<file path="src/rtl/conv_pkg.sv">
// Shared types and constants for the 3x3 convolution datapath.
// Window element index is r*3+c, r=0 top row and c=0 left column.
package conv_pkg;

  localparam int unsigned COLOUR_DEPTH = 8;
  localparam int unsigned KERNAL_SIZE  = 9;

  typedef logic [COLOUR_DEPTH-1:0] pixel_t;
  typedef pixel_t window_t [KERNAL_SIZE];

  typedef enum logic [1:0] {
    FILL,
    STREAM,
    FLUSH
  } state_t;

endpackage

</file>
<file path="src/rtl/conv_line_buffer.sv">
// One image line of pixel storage: write on enable, read returns the pre-write contents.
module conv_line_buffer #(
  parameter int unsigned DEPTH = 64,
  parameter int unsigned WIDTH = 8,
  parameter int unsigned AW    = $clog2(DEPTH)
) (
  input  logic             clk,
  input  logic             i_en,
  input  logic [AW-1:0]    i_addr,
  input  logic [WIDTH-1:0] i_wdata,
  output logic [WIDTH-1:0] o_rdata
);

  logic [WIDTH-1:0] r_mem [DEPTH];

  // Contents are deliberately not reset; callers never consume unwritten entries.
  assign o_rdata = r_mem[i_addr];

  always_ff @(posedge clk) begin
    if (i_en) begin
      r_mem[i_addr] <= i_wdata;
    end
  end

endmodule

</file>
<file path="src/rtl/conv_window_gen.sv">
// Raster pixel stream in, fully populated 3x3 windows out (interior only, no padding).
// Two line buffers supply the upper rows; a 3-column shift register assembles the window.
module conv_window_gen #(
  parameter int unsigned KERNAL_WIDTH  = 3,
  parameter int unsigned KERNAL_HEIGHT = 3,
  parameter int unsigned COLOUR_DEPTH  = 8,
  parameter int unsigned IMG_WIDTH     = 64,
  parameter int unsigned IMG_HEIGHT    = 64
) (
  input  logic                    clk,
  input  logic                    reset,
  input  logic                    s_valid,
  output logic                    s_ready,
  input  logic [COLOUR_DEPTH-1:0] s_pixel,
  output logic                    m_valid,
  input  logic                    m_ready,
  output logic [COLOUR_DEPTH-1:0] data_mat [8:0],
  output logic                    m_last,
  output logic                    frame_done
);
  import conv_pkg::*;

  localparam int unsigned CW = $clog2(IMG_WIDTH);
  localparam int unsigned RW = $clog2(IMG_HEIGHT);
  localparam logic [CW-1:0] COL_LAST = CW'(IMG_WIDTH - 1);
  localparam logic [RW-1:0] ROW_LAST = RW'(IMG_HEIGHT - 1);

  if (KERNAL_WIDTH != 3 || KERNAL_HEIGHT != 3) begin : g_bad_kernel
    $error("conv_window_gen: only a 3x3 kernel is supported");
  end
  if (IMG_WIDTH < 3 || IMG_HEIGHT < 3) begin : g_bad_image
    $error("conv_window_gen: image must be at least 3x3");
  end

  state_t                  r_state;
  state_t                  w_state_next;
  logic [CW-1:0]           r_col;
  logic [RW-1:0]           r_row;
  logic [COLOUR_DEPTH-1:0] r_win [8:0];
  logic [COLOUR_DEPTH-1:0] w_win [8:0];
  logic [COLOUR_DEPTH-1:0] r_mat [8:0];
  logic                    r_m_valid;
  logic                    r_m_last;
  logic                    r_frame_done;
  logic [COLOUR_DEPTH-1:0] w_lb0_rd;
  logic [COLOUR_DEPTH-1:0] w_lb1_rd;
  logic                    w_accept;
  logic                    w_xfer;
  logic                    w_col_end;
  logic                    w_row_end;
  logic                    w_load;
  logic                    w_frame_end;

  assign w_accept    = s_valid && s_ready;
  assign w_xfer      = r_m_valid && m_ready;
  assign w_col_end   = (r_col == COL_LAST);
  assign w_row_end   = (r_row == ROW_LAST);
  assign w_load      = w_accept && (r_state == STREAM) && (r_row >= RW'(2)) && (r_col >= CW'(2));
  assign w_frame_end = w_accept && (r_state == STREAM) && w_col_end && w_row_end;

  // Gated by reset so the source sees no readiness while the block is held in reset.
  assign s_ready = reset && (r_state != FLUSH) && (!r_m_valid || m_ready);

  assign m_valid    = r_m_valid;
  assign m_last     = r_m_last;
  assign frame_done = r_frame_done;
  assign data_mat   = r_mat;

  // lb0 holds the previous line, lb1 the line before that; lb1 is fed from lb0's old value.
  conv_line_buffer #(
    .DEPTH (IMG_WIDTH),
    .WIDTH (COLOUR_DEPTH),
    .AW    (CW)
  ) u_lb0 (
    .clk     (clk),
    .i_en    (w_accept),
    .i_addr  (r_col),
    .i_wdata (s_pixel),
    .o_rdata (w_lb0_rd)
  );

  conv_line_buffer #(
    .DEPTH (IMG_WIDTH),
    .WIDTH (COLOUR_DEPTH),
    .AW    (CW)
  ) u_lb1 (
    .clk     (clk),
    .i_en    (w_accept),
    .i_addr  (r_col),
    .i_wdata (w_lb0_rd),
    .o_rdata (w_lb1_rd)
  );

  always_comb begin
    for (int r = 0; r < 3; r++) begin
      w_win[r*3]     = r_win[r*3+1];
      w_win[r*3+1]   = r_win[r*3+2];
    end
    w_win[2] = w_lb1_rd;
    w_win[5] = w_lb0_rd;
    w_win[8] = s_pixel;
  end

  always_comb begin
    w_state_next = r_state;
    unique case (r_state)
      FILL:    if (w_accept && w_col_end && (r_row == RW'(1))) w_state_next = STREAM;
      STREAM:  if (w_frame_end) w_state_next = FLUSH;
      FLUSH:   if (w_xfer && r_m_last) w_state_next = FILL;
      default: w_state_next = FILL;
    endcase
  end

  always_ff @(posedge clk or negedge reset) begin
    if (!reset) begin
      r_state      <= FILL;
      r_col        <= '0;
      r_row        <= '0;
      r_m_valid    <= 1'b0;
      r_m_last     <= 1'b0;
      r_frame_done <= 1'b0;
      for (int i = 0; i < 9; i++) begin
        r_win[i] <= '0;
        r_mat[i] <= '0;
      end
    end else begin
      r_state      <= w_state_next;
      r_frame_done <= w_xfer && r_m_last;
      if (w_accept) begin
        r_win <= w_win;
        if (w_col_end) begin
          r_col <= '0;
          r_row <= w_row_end ? '0 : r_row + 1'b1;
        end else begin
          r_col <= r_col + 1'b1;
        end
      end
      // A load can only occur when the held window is free or leaving this cycle.
      if (w_load) begin
        r_mat     <= w_win;
        r_m_valid <= 1'b1;
        r_m_last  <= w_frame_end;
      end else if (w_xfer) begin
        r_m_valid <= 1'b0;
        r_m_last  <= 1'b0;
      end
    end
  end

endmodule

</file>
<file path="config.mk">
export PLATFORM = asap7
export DESIGN_NAME = conv_window_gen
export DESIGN_NICKNAME = d
export VERILOG_FILES = /design/src/rtl/conv_pkg.sv /design/src/rtl/conv_line_buffer.sv /design/src/rtl/conv_window_gen.sv
export SDC_FILE = /design/constraint.sdc
export NUM_CORES = 1
export LEC_CHECK = 0
export ABC_AREA = 1
export BUFFER_PORTS_ARGS = -buffer_cell BUFx2_ASAP7_75t_R
export CORE_MARGIN = 1.5
export CORE_UTILIZATION = 60
export CORNER = TC
export DETAILED_ROUTE_END_ITERATION = 6
export HOLD_SLACK_MARGIN = 8.0
export PLACE_DENSITY = 0.84
export RECOVER_POWER = 50
export REMOVE_ABC_BUFFERS = 1
export SETUP_SLACK_MARGIN = 30.0
export SYNTH_ARGS = -nofsm -noshare
export SYNTH_HDL_FRONTEND = slang
export SYNTH_SLANG_ARGS = --single-unit
</file>
<file path="constraint.sdc">
# times in ps, capacitances in fF
create_clock -name clk -period 923 [get_ports clk]
set_input_delay 46.15 -clock clk [delete_from_list [all_inputs] [get_ports clk]]
set_output_delay 46.15 -clock clk [all_outputs]
set_load 10 [all_outputs]
</file>
# Word-level counts from Yosys, hierarchy flattened
# Memories as Yosys holds them, arrays and structs flattened.
# Cells that the tools add are included.
# W data, S select, Z words.
# classes
n_bitwise	0
eq_ne	9
n_mux	11
n_reduce_logical	18
n_addsub	2
n_mul	0
div	0
shift	0
order_cmp	2
# ops
cell	n
$add A6 B1 Y6 const B	2
$eq A6 B6 Y1 const B	2
$ge A6 B2 Y1 const B	2
$logic_and A1 B1 Y1	12
$mux W6	2
$ne A2 B2 Y1 const B	4
$eq A6 B1 Y1 const B	1
$mux W2	3
$pmux W2 S3	1
$mux W1	5
$reduce_and A3 Y1	1
$eq A2 B1 Y1 const B	1
$eq A2 B2 Y1 const B	1
$logic_not A2 Y1	1
$reduce_and A2 Y1	1
$reduce_bool A2 Y1	1
$logic_not A1 Y1	1
$logic_or A1 B1 Y1	1
# totals
n_memories	2
regBits	137
latchBits	0
elab_cells	65
rom_bits	0
ramBits	1024
# memory_table
memory	words	word_bits	rd	rd_ports_with_merged_regs	wr	line	text
u_lb0.r_mem	64	8	1	0	1	conv_line_buffer.sv:14	logic [WIDTH-1:0] r_mem [DEPTH];
u_lb1.r_mem	64	8	1	0	1	conv_line_buffer.sv:14	

# Logic depth before layout (Yosys ltp)
# Gate-level depths: netlist of the first run.
# logic_depth
depth_word	9
depth_mapped	14
ltp_nobuf	10

# Modules after synthesis
# Synthesis of the first run repeated with hierarchy kept, for this count alone.
# unflattened
cells_unflattened	6531
area_unflattened_um2	866.708
# modules_own_cells
module	area_per_inst_um2	seq_area_each_um2	cells_per_inst	instances
conv_line_buffer	386.399	149.299	2954	2
conv_window_gen	93.910	51.934	623	1

# Worst setup path before layout of the first run
# OpenSTA, ideal clock, no wires.
# synth_path
path_type	reg2reg
from	register r_col[1]
to	memory u_lb1.r_mem[16][5]
setup_slack_ps	558.0
t_required_ps	901.3
path_stages_with_launch	14
n_path_buf	4
arrival_ps	343.4
setup_ps	21.7
path_cell_list	DFFASRHQNx1 -> BUFx3 -> NOR2x2 -> BUFx2 -> NAND2x1 -> NAND2x1 -> OAI21x1 -> NOR2x1 -> OAI21x1 -> NAND2x1 -> NOR2x1 -> BUFx3 -> BUFx3 -> AOI21x1
# synth_via
elab_chain_len	1
# synth_rtl
item	line	text
from (decl)	conv_window_gen.sv:37	logic [CW-1:0] r_col;
from (signal assigned)	conv_window_gen.sv:135	r_col <= r_col + 1'b1;
$mem_v2 Z64 W8	--	
to (decl)	conv_line_buffer.sv:14	
# Parallel ways exist; a longest one is shown, timed or not.

# Worst setup path after layout of the first run
# layout_path
from	register r_col[1]
to	memory u_lb1.r_mem[12][2]
# The elaborated chain is that of the path after synthesis.

==> impl_metrics.toml, run 1 <==
[grt]
groute.usage.overall_pct = 13.6
grt_pass1_vias = 49400
grt_start_max_net_pins = 98
globalRoute.totalOverflow = 0
grt_pass1_wl_mm = 28.5

[floorplanning]
ios = 88
die_y_um = 40.6
start_util_pct = 60.7
die_w_um = 40.6
dieArea_um2 = 1650
fp.coreArea_um2 = 1400
rows = 138

[critical_path]
required_ps = 1011
critPathKind = "flip-flop to flip-flop"
start_kind = "flip-flop"
crit_fanout = 39
end_kind = "flip-flop"
arrival_ps = 878
reg2reg_from = "r_col[1]"
crit_start = "r_col[1]"

[detailed_routing]
drt_iter0_drc = 1063
wire_per_inst_um = 2.71
totalWireLength_mm = 19.1
ant_nets = 0
via_per_inst = 7.93
drc = 0
vias = 55800
firstDrtPassIters = 4

[status]
outcome = "finished with violations"
violations = "slew limit"

[placement]
place_congestion = 0.614
placed_cells = 6905
place_worst_setup_slack_ps = 273
placed_cell_area_um2 = 846
hpwl_mm = 12.2
io_buffer_count = 87

[synth]
synthTopCellsByCount = "1024 x DFFHQNx1, 923 x AOI21x1, 762 x NAND2x1, 715 x INVx1, 654 x AND2x2"
synthTopCellsByArea = "DFFHQNx1 35%, AOI21x1 13%, NAND2x1 7.8%, AND2x2 6.7%, NOR2x1 6.7%"
synth_xor_area_share_pct = 0.189
synth_comb_area_leader = "compound AO/OA/AOI/OAI gates"
async_flop_share_pct = 11.8
synth_seq_cells = 1161
synth_compound_area_share_pct = 26.5
synth_flop_cell = "DFFHQNx1"
synthSimpleGateAreaFrac_pct = 23.7
synthCells = 6695
synth.most_common_cell = "DFFHQNx1"
synth_adder_area_share_pct = 0
synth_cell_types = 32
synth_top_area_share_pct = 35.1
syn_avg_cell_area_um2 = 0.127
syn_area_um2 = 850
seq_area_frac_synth_pct = 41.3
synth_warnings = 1
yosysTopAreaCell = "DFFHQNx1"

[clock_tree]
cts_tree = "built"
cts_buffer_depth = 3
hold_buffers = 21
path_clk_slew_ps = 19
h-tree-depth = 2
cts_root_buffer = "BUFx8"
numCtsBuffers = 59
insertion_delay_ps = 118
cts.sinks = 1161
postCtsSetupBuffers = 0

[cells_and_area]
syn_to_final_growth_pct = 2.41
final_nets = 6653
n_fill_cell = 6926
final_cell_area_um2 = 870
n_antenna_cell = 0
post-route-util_pct = 62.1
drive_above_1_share_pct = 20.7
finalNonFillerCells = 7038

[pwr]
power_density_nw_per_um2 = 6970
power_frac_comb_pct = 49.5
internal_power_uw = 3340
leakagePower_uw = 0.793
peakVddDrop_v = 0.00521
p_seq_share_pct = 33.2
swShare_pct = 44.9
p_clk_share_pct = 17.4
p_switching_uw = 2720

[sta]
setup_viol = 0
slew_viol_final = 75
rsz0062_at_grt = "no"
worst_slew_pin_slew_ps = 354
fmax_ghz = 1.27
period_minus_slack_ps = 790
worst_slack_ps = 133
final.period_utilization_pct = 85.6
slew_headroom_pct = -10.7
timing_hold_violations_final = 0
clock_skew_ps = 17.0

[min_path]
holdCritStartpoint = "s_pixel[7]"
hold_class = "primary input to flip-flop"

[job]
drv_cap = 0
## cells by family (layout without fill, tap and decap cells)
family / after synthesis / count (layout)
flip-flops: 1161 / 1161
AND/OR/NAND/NOR: 2255 / 2255
buffers and inverters: 1218 / 1079
XOR/XNOR: 10 / 10
other: 1 / 137
AO/OA/AOI/OAI: 2050 / 2050
## critical path, cell delays in order, from the launching register on
cell and delay, ps:
DFFASRHQNx1 83, BUFx2 61, NOR2x1 138, BUFx2 139
AOI21x1 28, NAND2x1 20, OAI21x1 13, NOR2x1 28
OAI21x1 17, NAND2x1 24, NOR2x1 67, BUFx3 74
AOI21x1 25
## cell usage in the layout, fill, tap and decap left out, types with 2 or more instances in the layout
cell,n
AO21x1,437
NOR3x1,32
DFFASRHQNx1,137
INVx8,3
OR3x1,4
INVx2,33
BUFx2,153
BUFx3,57
INVx1,708
DFFHQNx1,1024
TIEHIx1,137
AND3x1,29
NOR2x1,652
BUFx6f,17
BUFx4f,6
XOR2x2,10
AOI21x1,923
BUFx8,5
OR2x2,98
INVx4,5
BUFx16f,56
AND2x2,655
AOI211x1,35
BUFx5,2
OAI21x1,403
BUFx10,14
INVx3,14
NAND2x1,781
OA21x2,249
NOR2x2,3
INVx5,3
## through the flow
stage	hold slack, ps	total power, µW	setup TNS (ps)
final	16.0	6070	0
after global routing	9.53	6220	0
after CTS	8.23	6040	0
after detailed placement	60.3	5030	0
after global placement	59.2	5000	0
after floorplan	25.0	4630	-3336550
## state kept, by name (all words and copies together), names as in the netlist, 2 cells and up
register,flops
u_lb1.r_mem,512
u_lb0.r_mem,512
r_win,48
r_row,6
data_mat,72
r_state,2
r_col,6
## power by group through the flow
stage | sequential, µW | combinational (µW) | clock [µW]
4_1_cts | 2020 | 2970 | 1050
3_5_place_dp | 2070 | 2960 | 0
6_report | 2010 | 3000 | 1050
3_3_place_gp | 2070 | 2930 | 0
5_1_grt | 2020 | 3100 | 1090
2_1_floorplan | 2170 | 2450 | 0
## per-layer routing
layer | wire length [µm] | vias to the layer above | GRT usage (%) | share of wire, %
M7 | 0 | - | 0 | 0
M6 | 0 | 0 | 0 | 0
M5 | 386 | 0 | 1.84 | 2.0
M4 | 2780 | 262 | 3.62 | 15
M3 | 9390 | 3874 | 28.2 | 49
M2 | 6540 | 30900 | 32.3 | 34
M1 | - | 20800 | - | -
## area by class of cell
class,instances,area [µm²],share of cell area (%)
Tap cell,346,10.1,1.16
Inverter,742,33.3,3.82
Clock buffer,87,22.6,2.60
Sequential cell,1161,351,40.3
Multi-Input combinational cell,4315,426,49.0
Timing Repair Buffer,225,19.2,2.20
Clock inverter,25,2.26,0.260
Tie cell,137,5.99,0.689
## worst paths after layout
kind / to / slack [ps] / cells after the start
worst min-delay path: u_lb0.r_mem[33][7] / 16 / 3
min in group asynchronous: r_col[2] / 68 / 5
worst min register to register: r_win[39] / 51 / 1
max in group asynchronous: r_col[0] / 763 / 5
worst max register to register: u_lb1.r_mem[12][2] / 133 / 12
worst max-delay path: u_lb1.r_mem[12][2] / 133 / 12
Note: power is estimated with default switching activity, not from simulation.
==> run 2, diff against run 1 <==
--- a/config.mk
+++ b/config.mk
@@ -13,7 +13,6 @@
 export DETAILED_ROUTE_END_ITERATION = 6
 export HOLD_SLACK_MARGIN = 8.0
 export PLACE_DENSITY = 0.84
-export RECOVER_POWER = 50
 export REMOVE_ABC_BUFFERS = 1
 export SETUP_SLACK_MARGIN = 30.0
 export SYNTH_ARGS = -nofsm -noshare
==> impl_metrics.toml, run 2 (synthesis gave the netlist of run 1 again) <==
[clock_tree]
cts_root_buffer = "BUFx8"
cts_tree = "built"
hold_buffers = 21
postCtsSetupBuffers = 0
cts_buffer_depth = 3
cts.sinks = 1161
path_clk_slew_ps = 20
numCtsBuffers = 59
insertion_delay_ps = 119
h-tree-depth = 2

[detailed_routing]
wl_m3_mm = 9.42
drt_iter0_drc = 1043
firstDrtPassIters = 4
totalWireLength_mm = 19.1
ant_nets = 0
drc = 0
wire_per_inst_um = 2.72
vias = 55900
via_per_inst = 7.94
drt-m2-wl_mm = 6.53
route.m4.wl_mm = 2.77

[critical_path]
critPathKind = "flip-flop to flip-flop"
start_kind = "flip-flop"
required_ps = 1014
rrSetupSlack_ps = 171
critPathMaxStageDelay_ps = 118
crit_chain = "BUFx10 > BUFx3 > AND2x2 > NOR2x1 > OAI21x1 > AOI21x1 > OAI21x1 > NAND2x1 > NOR2x1 > BUFx6f > AOI21x1"
crit_slowest_cell = "DFFASRHQNx1"
crit_fanout = 71
crit_family = "buffers and inverters"
path_buf_inv = 3
arrival_ps = 843
cp-endpoint = "u_lb1.r_mem[28][6]"
crit_cells = 11
rr_worst_depth = 11
end_kind = "flip-flop"
crit_start = "r_col[0]"
reg2reg_from = "r_col[0]"
r2r_end = "u_lb1.r_mem[28][6]"

[floorplanning]
fp.coreArea_um2 = 1400
start_util_pct = 60.7
rows = 138
dieArea_um2 = 1650
ios = 88
die_y_um = 40.6
die_w_um = 40.6

[cells_and_area]
final_nets = 6653
post-route-util_pct = 62.3
finalNonFillerCells = 7038
final_cell_area_um2 = 872
syn_to_final_growth_pct = 2.68
final_common_cell = "DFFHQNx1"
drive_above_1_share_pct = 21.1
n_antenna_cell = 0
final_cell_mix = "1024 x DFFHQNx1, 923 x AOI21x1, 762 x NAND2x1, 707 x INVx1, 654 x AND2x2"

[grt]
globalRoute.totalOverflow = 0
grt_pass1_wl_mm = 28.5
groute.usage.overall_pct = 13.6
grt_pass1_vias = 49400
grt_start_max_net_pins = 98

[sta]
slew_viol_final = 39
whs_ps = 15.3
period_minus_slack_ps = 752
slew_headroom_pct = -6.00
setup_viol = 0
worst_slew_pin_slew_ps = 339
fmax_ghz = 1.33
worst_slack_ps = 171
rsz0062_at_grt = "no"
clock_skew_ps = 17.1
timing_hold_violations_final = 0
final.period_utilization_pct = 81.5

[placement]
place_worst_setup_slack_ps = 273
hpwl_mm = 12.2
placed_cells = 6905
place_congestion = 0.614
io_buffer_count = 87
placed_cell_area_um2 = 846

[pwr]
peakVddDrop_v = 0.00523
power_density_nw_per_um2 = 6970
leakagePower_uw = 0.798

[min_path]
whs_path_depth = 3
hold_class = "primary input to flip-flop"

[job]
drv_cap = 0

[status]
outcome = "finished with violations"
violations = "slew limit"
run 2: area by class of cell:
| cell class | instances | area (µm²) |
|---|---|---|
| clock buffer | 87 | 22.6 |
| clock inverter | 25 | 2.26 |
| fill | 6886 | 528 |
| inverter | 742 | 33.3 |
| multi-input combinational | 4315 | 428 |
| sequential | 1161 | 351 |
| tap | 346 | 10.1 |
| tie | 137 | 5.99 |
| timing repair buffer | 225 | 19.9 |
run 2: layer usage:
metal  GRT usage (%)  up-vias  part of all wire [%]
M7                 0        -                     0
M6                 0        0                 0.078
M5              1.84       12                   2.0
M4              3.62      287                    15
M3              28.2     3872                    49
M2              32.3    30900                    34
M1                 -    20800                     -
run 2: worst min-delay path by stage:
stage,startpoint,end,slack [ps]
after detailed placement,m_valid,m_valid,60
final,s_pixel[7],u_lb0.r_mem[33][7],15
after global placement,m_valid,m_valid,59
after CTS,s_valid,r_win[35],8
after floorplan,reset,data_mat[0],25
after global routing,s_pixel[7],u_lb0.r_mem[33][7],10
run 2: power by group:
group	switching [µW]	internal, µW
clock network	529	525
registers	136	1880
logic	2070	941
run 2: stage by stage:
step / setup TNS [ps] / power [µW]
floorplan: -3336550 / 4630
global placement: 0 / 5000
detailed placement: 0 / 5030
CTS: 0 / 6040
global route: 0 / 6230
finish: 0 / 6080
run 2: worst min-delay path: cells and delay by family:
family                 cells  cell delay [ps]
buffers and inverters      2               57
AO/OA/AOI/OAI              1               37
==> run 3, diff against run 2 <==
--- a/config.mk
+++ b/config.mk
@@ -5,7 +5,7 @@
 export SDC_FILE = /design/constraint.sdc
 export NUM_CORES = 1
 export LEC_CHECK = 0
-export ABC_AREA = 1
+export ABC_AREA = 0
 export BUFFER_PORTS_ARGS = -buffer_cell BUFx2_ASAP7_75t_R
 export CORE_MARGIN = 1.5
 export CORE_UTILIZATION = 60
==> constraint.sdc (replaced) <==
# times in ps, capacitances in fF
create_clock -name clk -period 710 [get_ports clk]
set_input_delay 35.5 -clock clk [delete_from_list [all_inputs] [get_ports clk]]
set_output_delay 35.5 -clock clk [all_outputs]
set_load 10 [all_outputs]
==> impl_metrics.toml, run 3 <==
[detailed_routing]
wire_per_inst_um = 2.68
route.m4.wl_mm = 2.07
ant_nets = 0
drt_iter0_drc = 1432
drt-m2-wl_mm = 5.87
totalWireLength_mm = 16.1
firstDrtPassIters = 4
wl_m3_mm = 7.90
via_per_inst = 8.45
drc = 0
vias = 50800

[placement]
hpwl_mm = 9.61
place_congestion = 0.574
io_buffer_count = 87

[clock_tree]
path_clk_slew_ps = 20
cts.sinks = 1161
cts_tree = "built"
numCtsBuffers = 59
cts_buffer_depth = 3
insertion_delay_ps = 118
postCtsSetupBuffers = 0
cts_root_buffer = "BUFx8"
h-tree-depth = 2

[cells_and_area]
seq_area_um2 = 351
n_fill_cell = 6022
multi_input_area_um2 = 365
drive_above_1_share_pct = 26.7
n_antenna_cell = 0
post-route-util_pct = 62.1
final_nets = 5650
final_common_cell = "AO21x1"
syn_to_final_growth_pct = 2.22
final_cell_mix = "1038 x AO21x1, 1024 x DFFHQNx1, 632 x NOR2x1, 559 x NAND2x1, 433 x AND2x2"

[synth]
async_flop_share_pct = 11.8
synth_flop_cell = "DFFHQNx1"
synth.most_common_cell = "AO21x1"
syn_avg_cell_area_um2 = 0.132
synthTopCellsByCount = "1038 x AO21x1, 1024 x DFFHQNx1, 632 x NOR2x1, 559 x NAND2x1, 433 x AND2x2"
synth_warnings = 1
synth_top_area_share_pct = 38.9
synthTopCellsByArea = "DFFHQNx1 39%, AO21x1 12%, NOR2x1 7.2%, DFFASRHQNx1 6.8%, NAND2x1 6.4%"
synth_seq_cells = 1161
syn_area_um2 = 767
synth_cell_types = 33
synthCells = 5789
yosysTopAreaCell = "DFFHQNx1"
seq_area_frac_synth_pct = 45.7

[floorplanning]
rows = 131
die_y_um = 38.7
start_util_pct = 60.7
dieArea_um2 = 1500
ios = 88
die_w_um = 38.7
fp.coreArea_um2 = 1260

[grt]
grt_start_max_net_pins = 312
grt_pass1_vias = 44500
groute.usage.overall_pct = 12.6
globalRoute.totalOverflow = 0
grt_pass1_wl_mm = 24.5

[critical_path]
crit_slowest_cell = "OR3x1"
end_kind = "flip-flop"
crit_fanout = 155
required_ps = 816
critPathMaxStageDelay_ps = 98
arrival_ps = 808
crit_chain = "BUFx24 > BUFx24 > OA211x2 > OR3x1 > AO33x2 > OR2x2 > OR3x1 > BUFx6f > OA21x2"
critPathKind = "flip-flop to flip-flop"
start_kind = "flip-flop"

[sta]
period_minus_slack_ps = 702
fmax_ghz = 1.43
worst_slew_pin_slew_ps = 391
setup_viol = 0
timing_hold_violations_final = 0
clock_skew_ps = 17.6
slew_headroom_pct = -22.2
final.period_utilization_pct = 98.8
rsz0062_at_grt = "no"
slew_viol_final = 130

[pwr]
power_frac_comb_pct = 37.5
swShare_pct = 34.7
p_seq_share_pct = 42.5
p_clk_share_pct = 20.1
peakVddDrop_v = 0.00492
power_density_nw_per_um2 = 8920
internal_power_uw = 4570
total_power_uw = 6990
leakagePower_uw = 0.753
p_switching_uw = 2430

[job]
drv_cap = 0

[status]
violations = "slew limit"
outcome = "finished with violations"

[min_path]
hold_class = "primary input to flip-flop"
-- run 3: changes by cell type in the layout (fill, tap and decap cells not counted), moves of 43 or more --
cell / before / now
AND2x2: 654 / 433
AND3x1: 29 / 73
AO21x1: 437 / 1038
AO22x1: 0 / 153
AOI21x1: 923 / 25
BUFx3: 93 / 50
INVx1: 707 / 187
NAND2x1: 762 / 559
OA211x2: 1 / 199
OA21x2: 249 / 432
OAI21x1: 403 / 21
OR3x1: 4 / 112
OR4x1: 0 / 59
-- run 3: per-stage QoR --
stage	cells	TNS, ps	hold WS (ps)	setup slack [ps]	cell area [µm²]
finish	6014	0	13.8	8.35	784
global route	6014	0	10.2	31.1	784
CTS	6012	0	8.26	125	783
detailed placement	5875	0	34.3	137	755
global placement	5875	0	34.3	137	755
floorplan	5381	-2983220	14.3	-3554	730
-- run 3: worst max-delay path: cells and delay by family (launching register included) --
family / cells / cell delay [ps]
AOI/OAI and AO/OA: 3 / 174
buffers and inverters: 3 / 119
DFF: 1 / 73
and+or+nand+nor: 3 / 186
-- run 3: cells by family (layout without fill, tap and decap cells) --
group | count (synthesis) | count (layout) | share of synthesized area [%]
compound gates | 1900 | 1900 | 24.5
other cells | 1 | 137 | 0.00570
buf+inv | 733 | 494 | 6.70
flops | 1161 | 1161 | 45.7
xor+xnor | 11 | 11 | 0.230
simple gates | 1983 | 1983 | 22.8
-- run 3: timing repair --
action / 4_1_cts / 5_1_grt
gates resized for setup: 0 / 0
hold buffers: 28 / 0
hold endpoints to repair: 241 / 0
-- run 3: area by class of cell --
type	instances	share of cell area, %
Multi-Input combinational cell	3894	46.5
Sequential cell	1161	44.7
Clock buffer	87	3.03
Timing Repair Buffer	196	2.35
Tap cell	328	1.22
Inverter	189	1.08
Tie cell	137	0.765
Clock inverter	22	0.281
-- run 3: path summary, 6_finish.rpt --
check                            from                 end  slack, ps  cells past startpoint
setup / recovery             r_col[0]  u_lb1.r_mem[31][1]          8                      9
hold / removal             s_pixel[7]  u_lb0.r_mem[37][7]         14                      4
setup reg to reg             r_col[0]  u_lb1.r_mem[31][1]          8                      9
hold reg to reg                m_last              m_last         58                      1
max in group asynchronous       reset           r_win[35]        438                      9
min in group asynchronous       reset        data_mat[26]         29                      8
-- run 3: power groups by stage --
stage	Sequential, µW	Combinational, µW	Clock [µW]
3_3_place_gp	3040	2540	0
6_report	2970	2620	1400
5_1_grt	2990	2720	1450
4_1_cts	2970	2570	1400
3_5_place_dp	3040	2560	0
2_1_floorplan	3070	1770	0
-- run 3: routing by layer --
metal	vias up	part of all wire, %	GRT usage, %
M1	18900	-	-
M2	28200	36	30.9
M3	3445	49	26.1
M4	240	13	2.49
M5	2	1.6	1.62
M6	0	0	0
M7	-	0	0
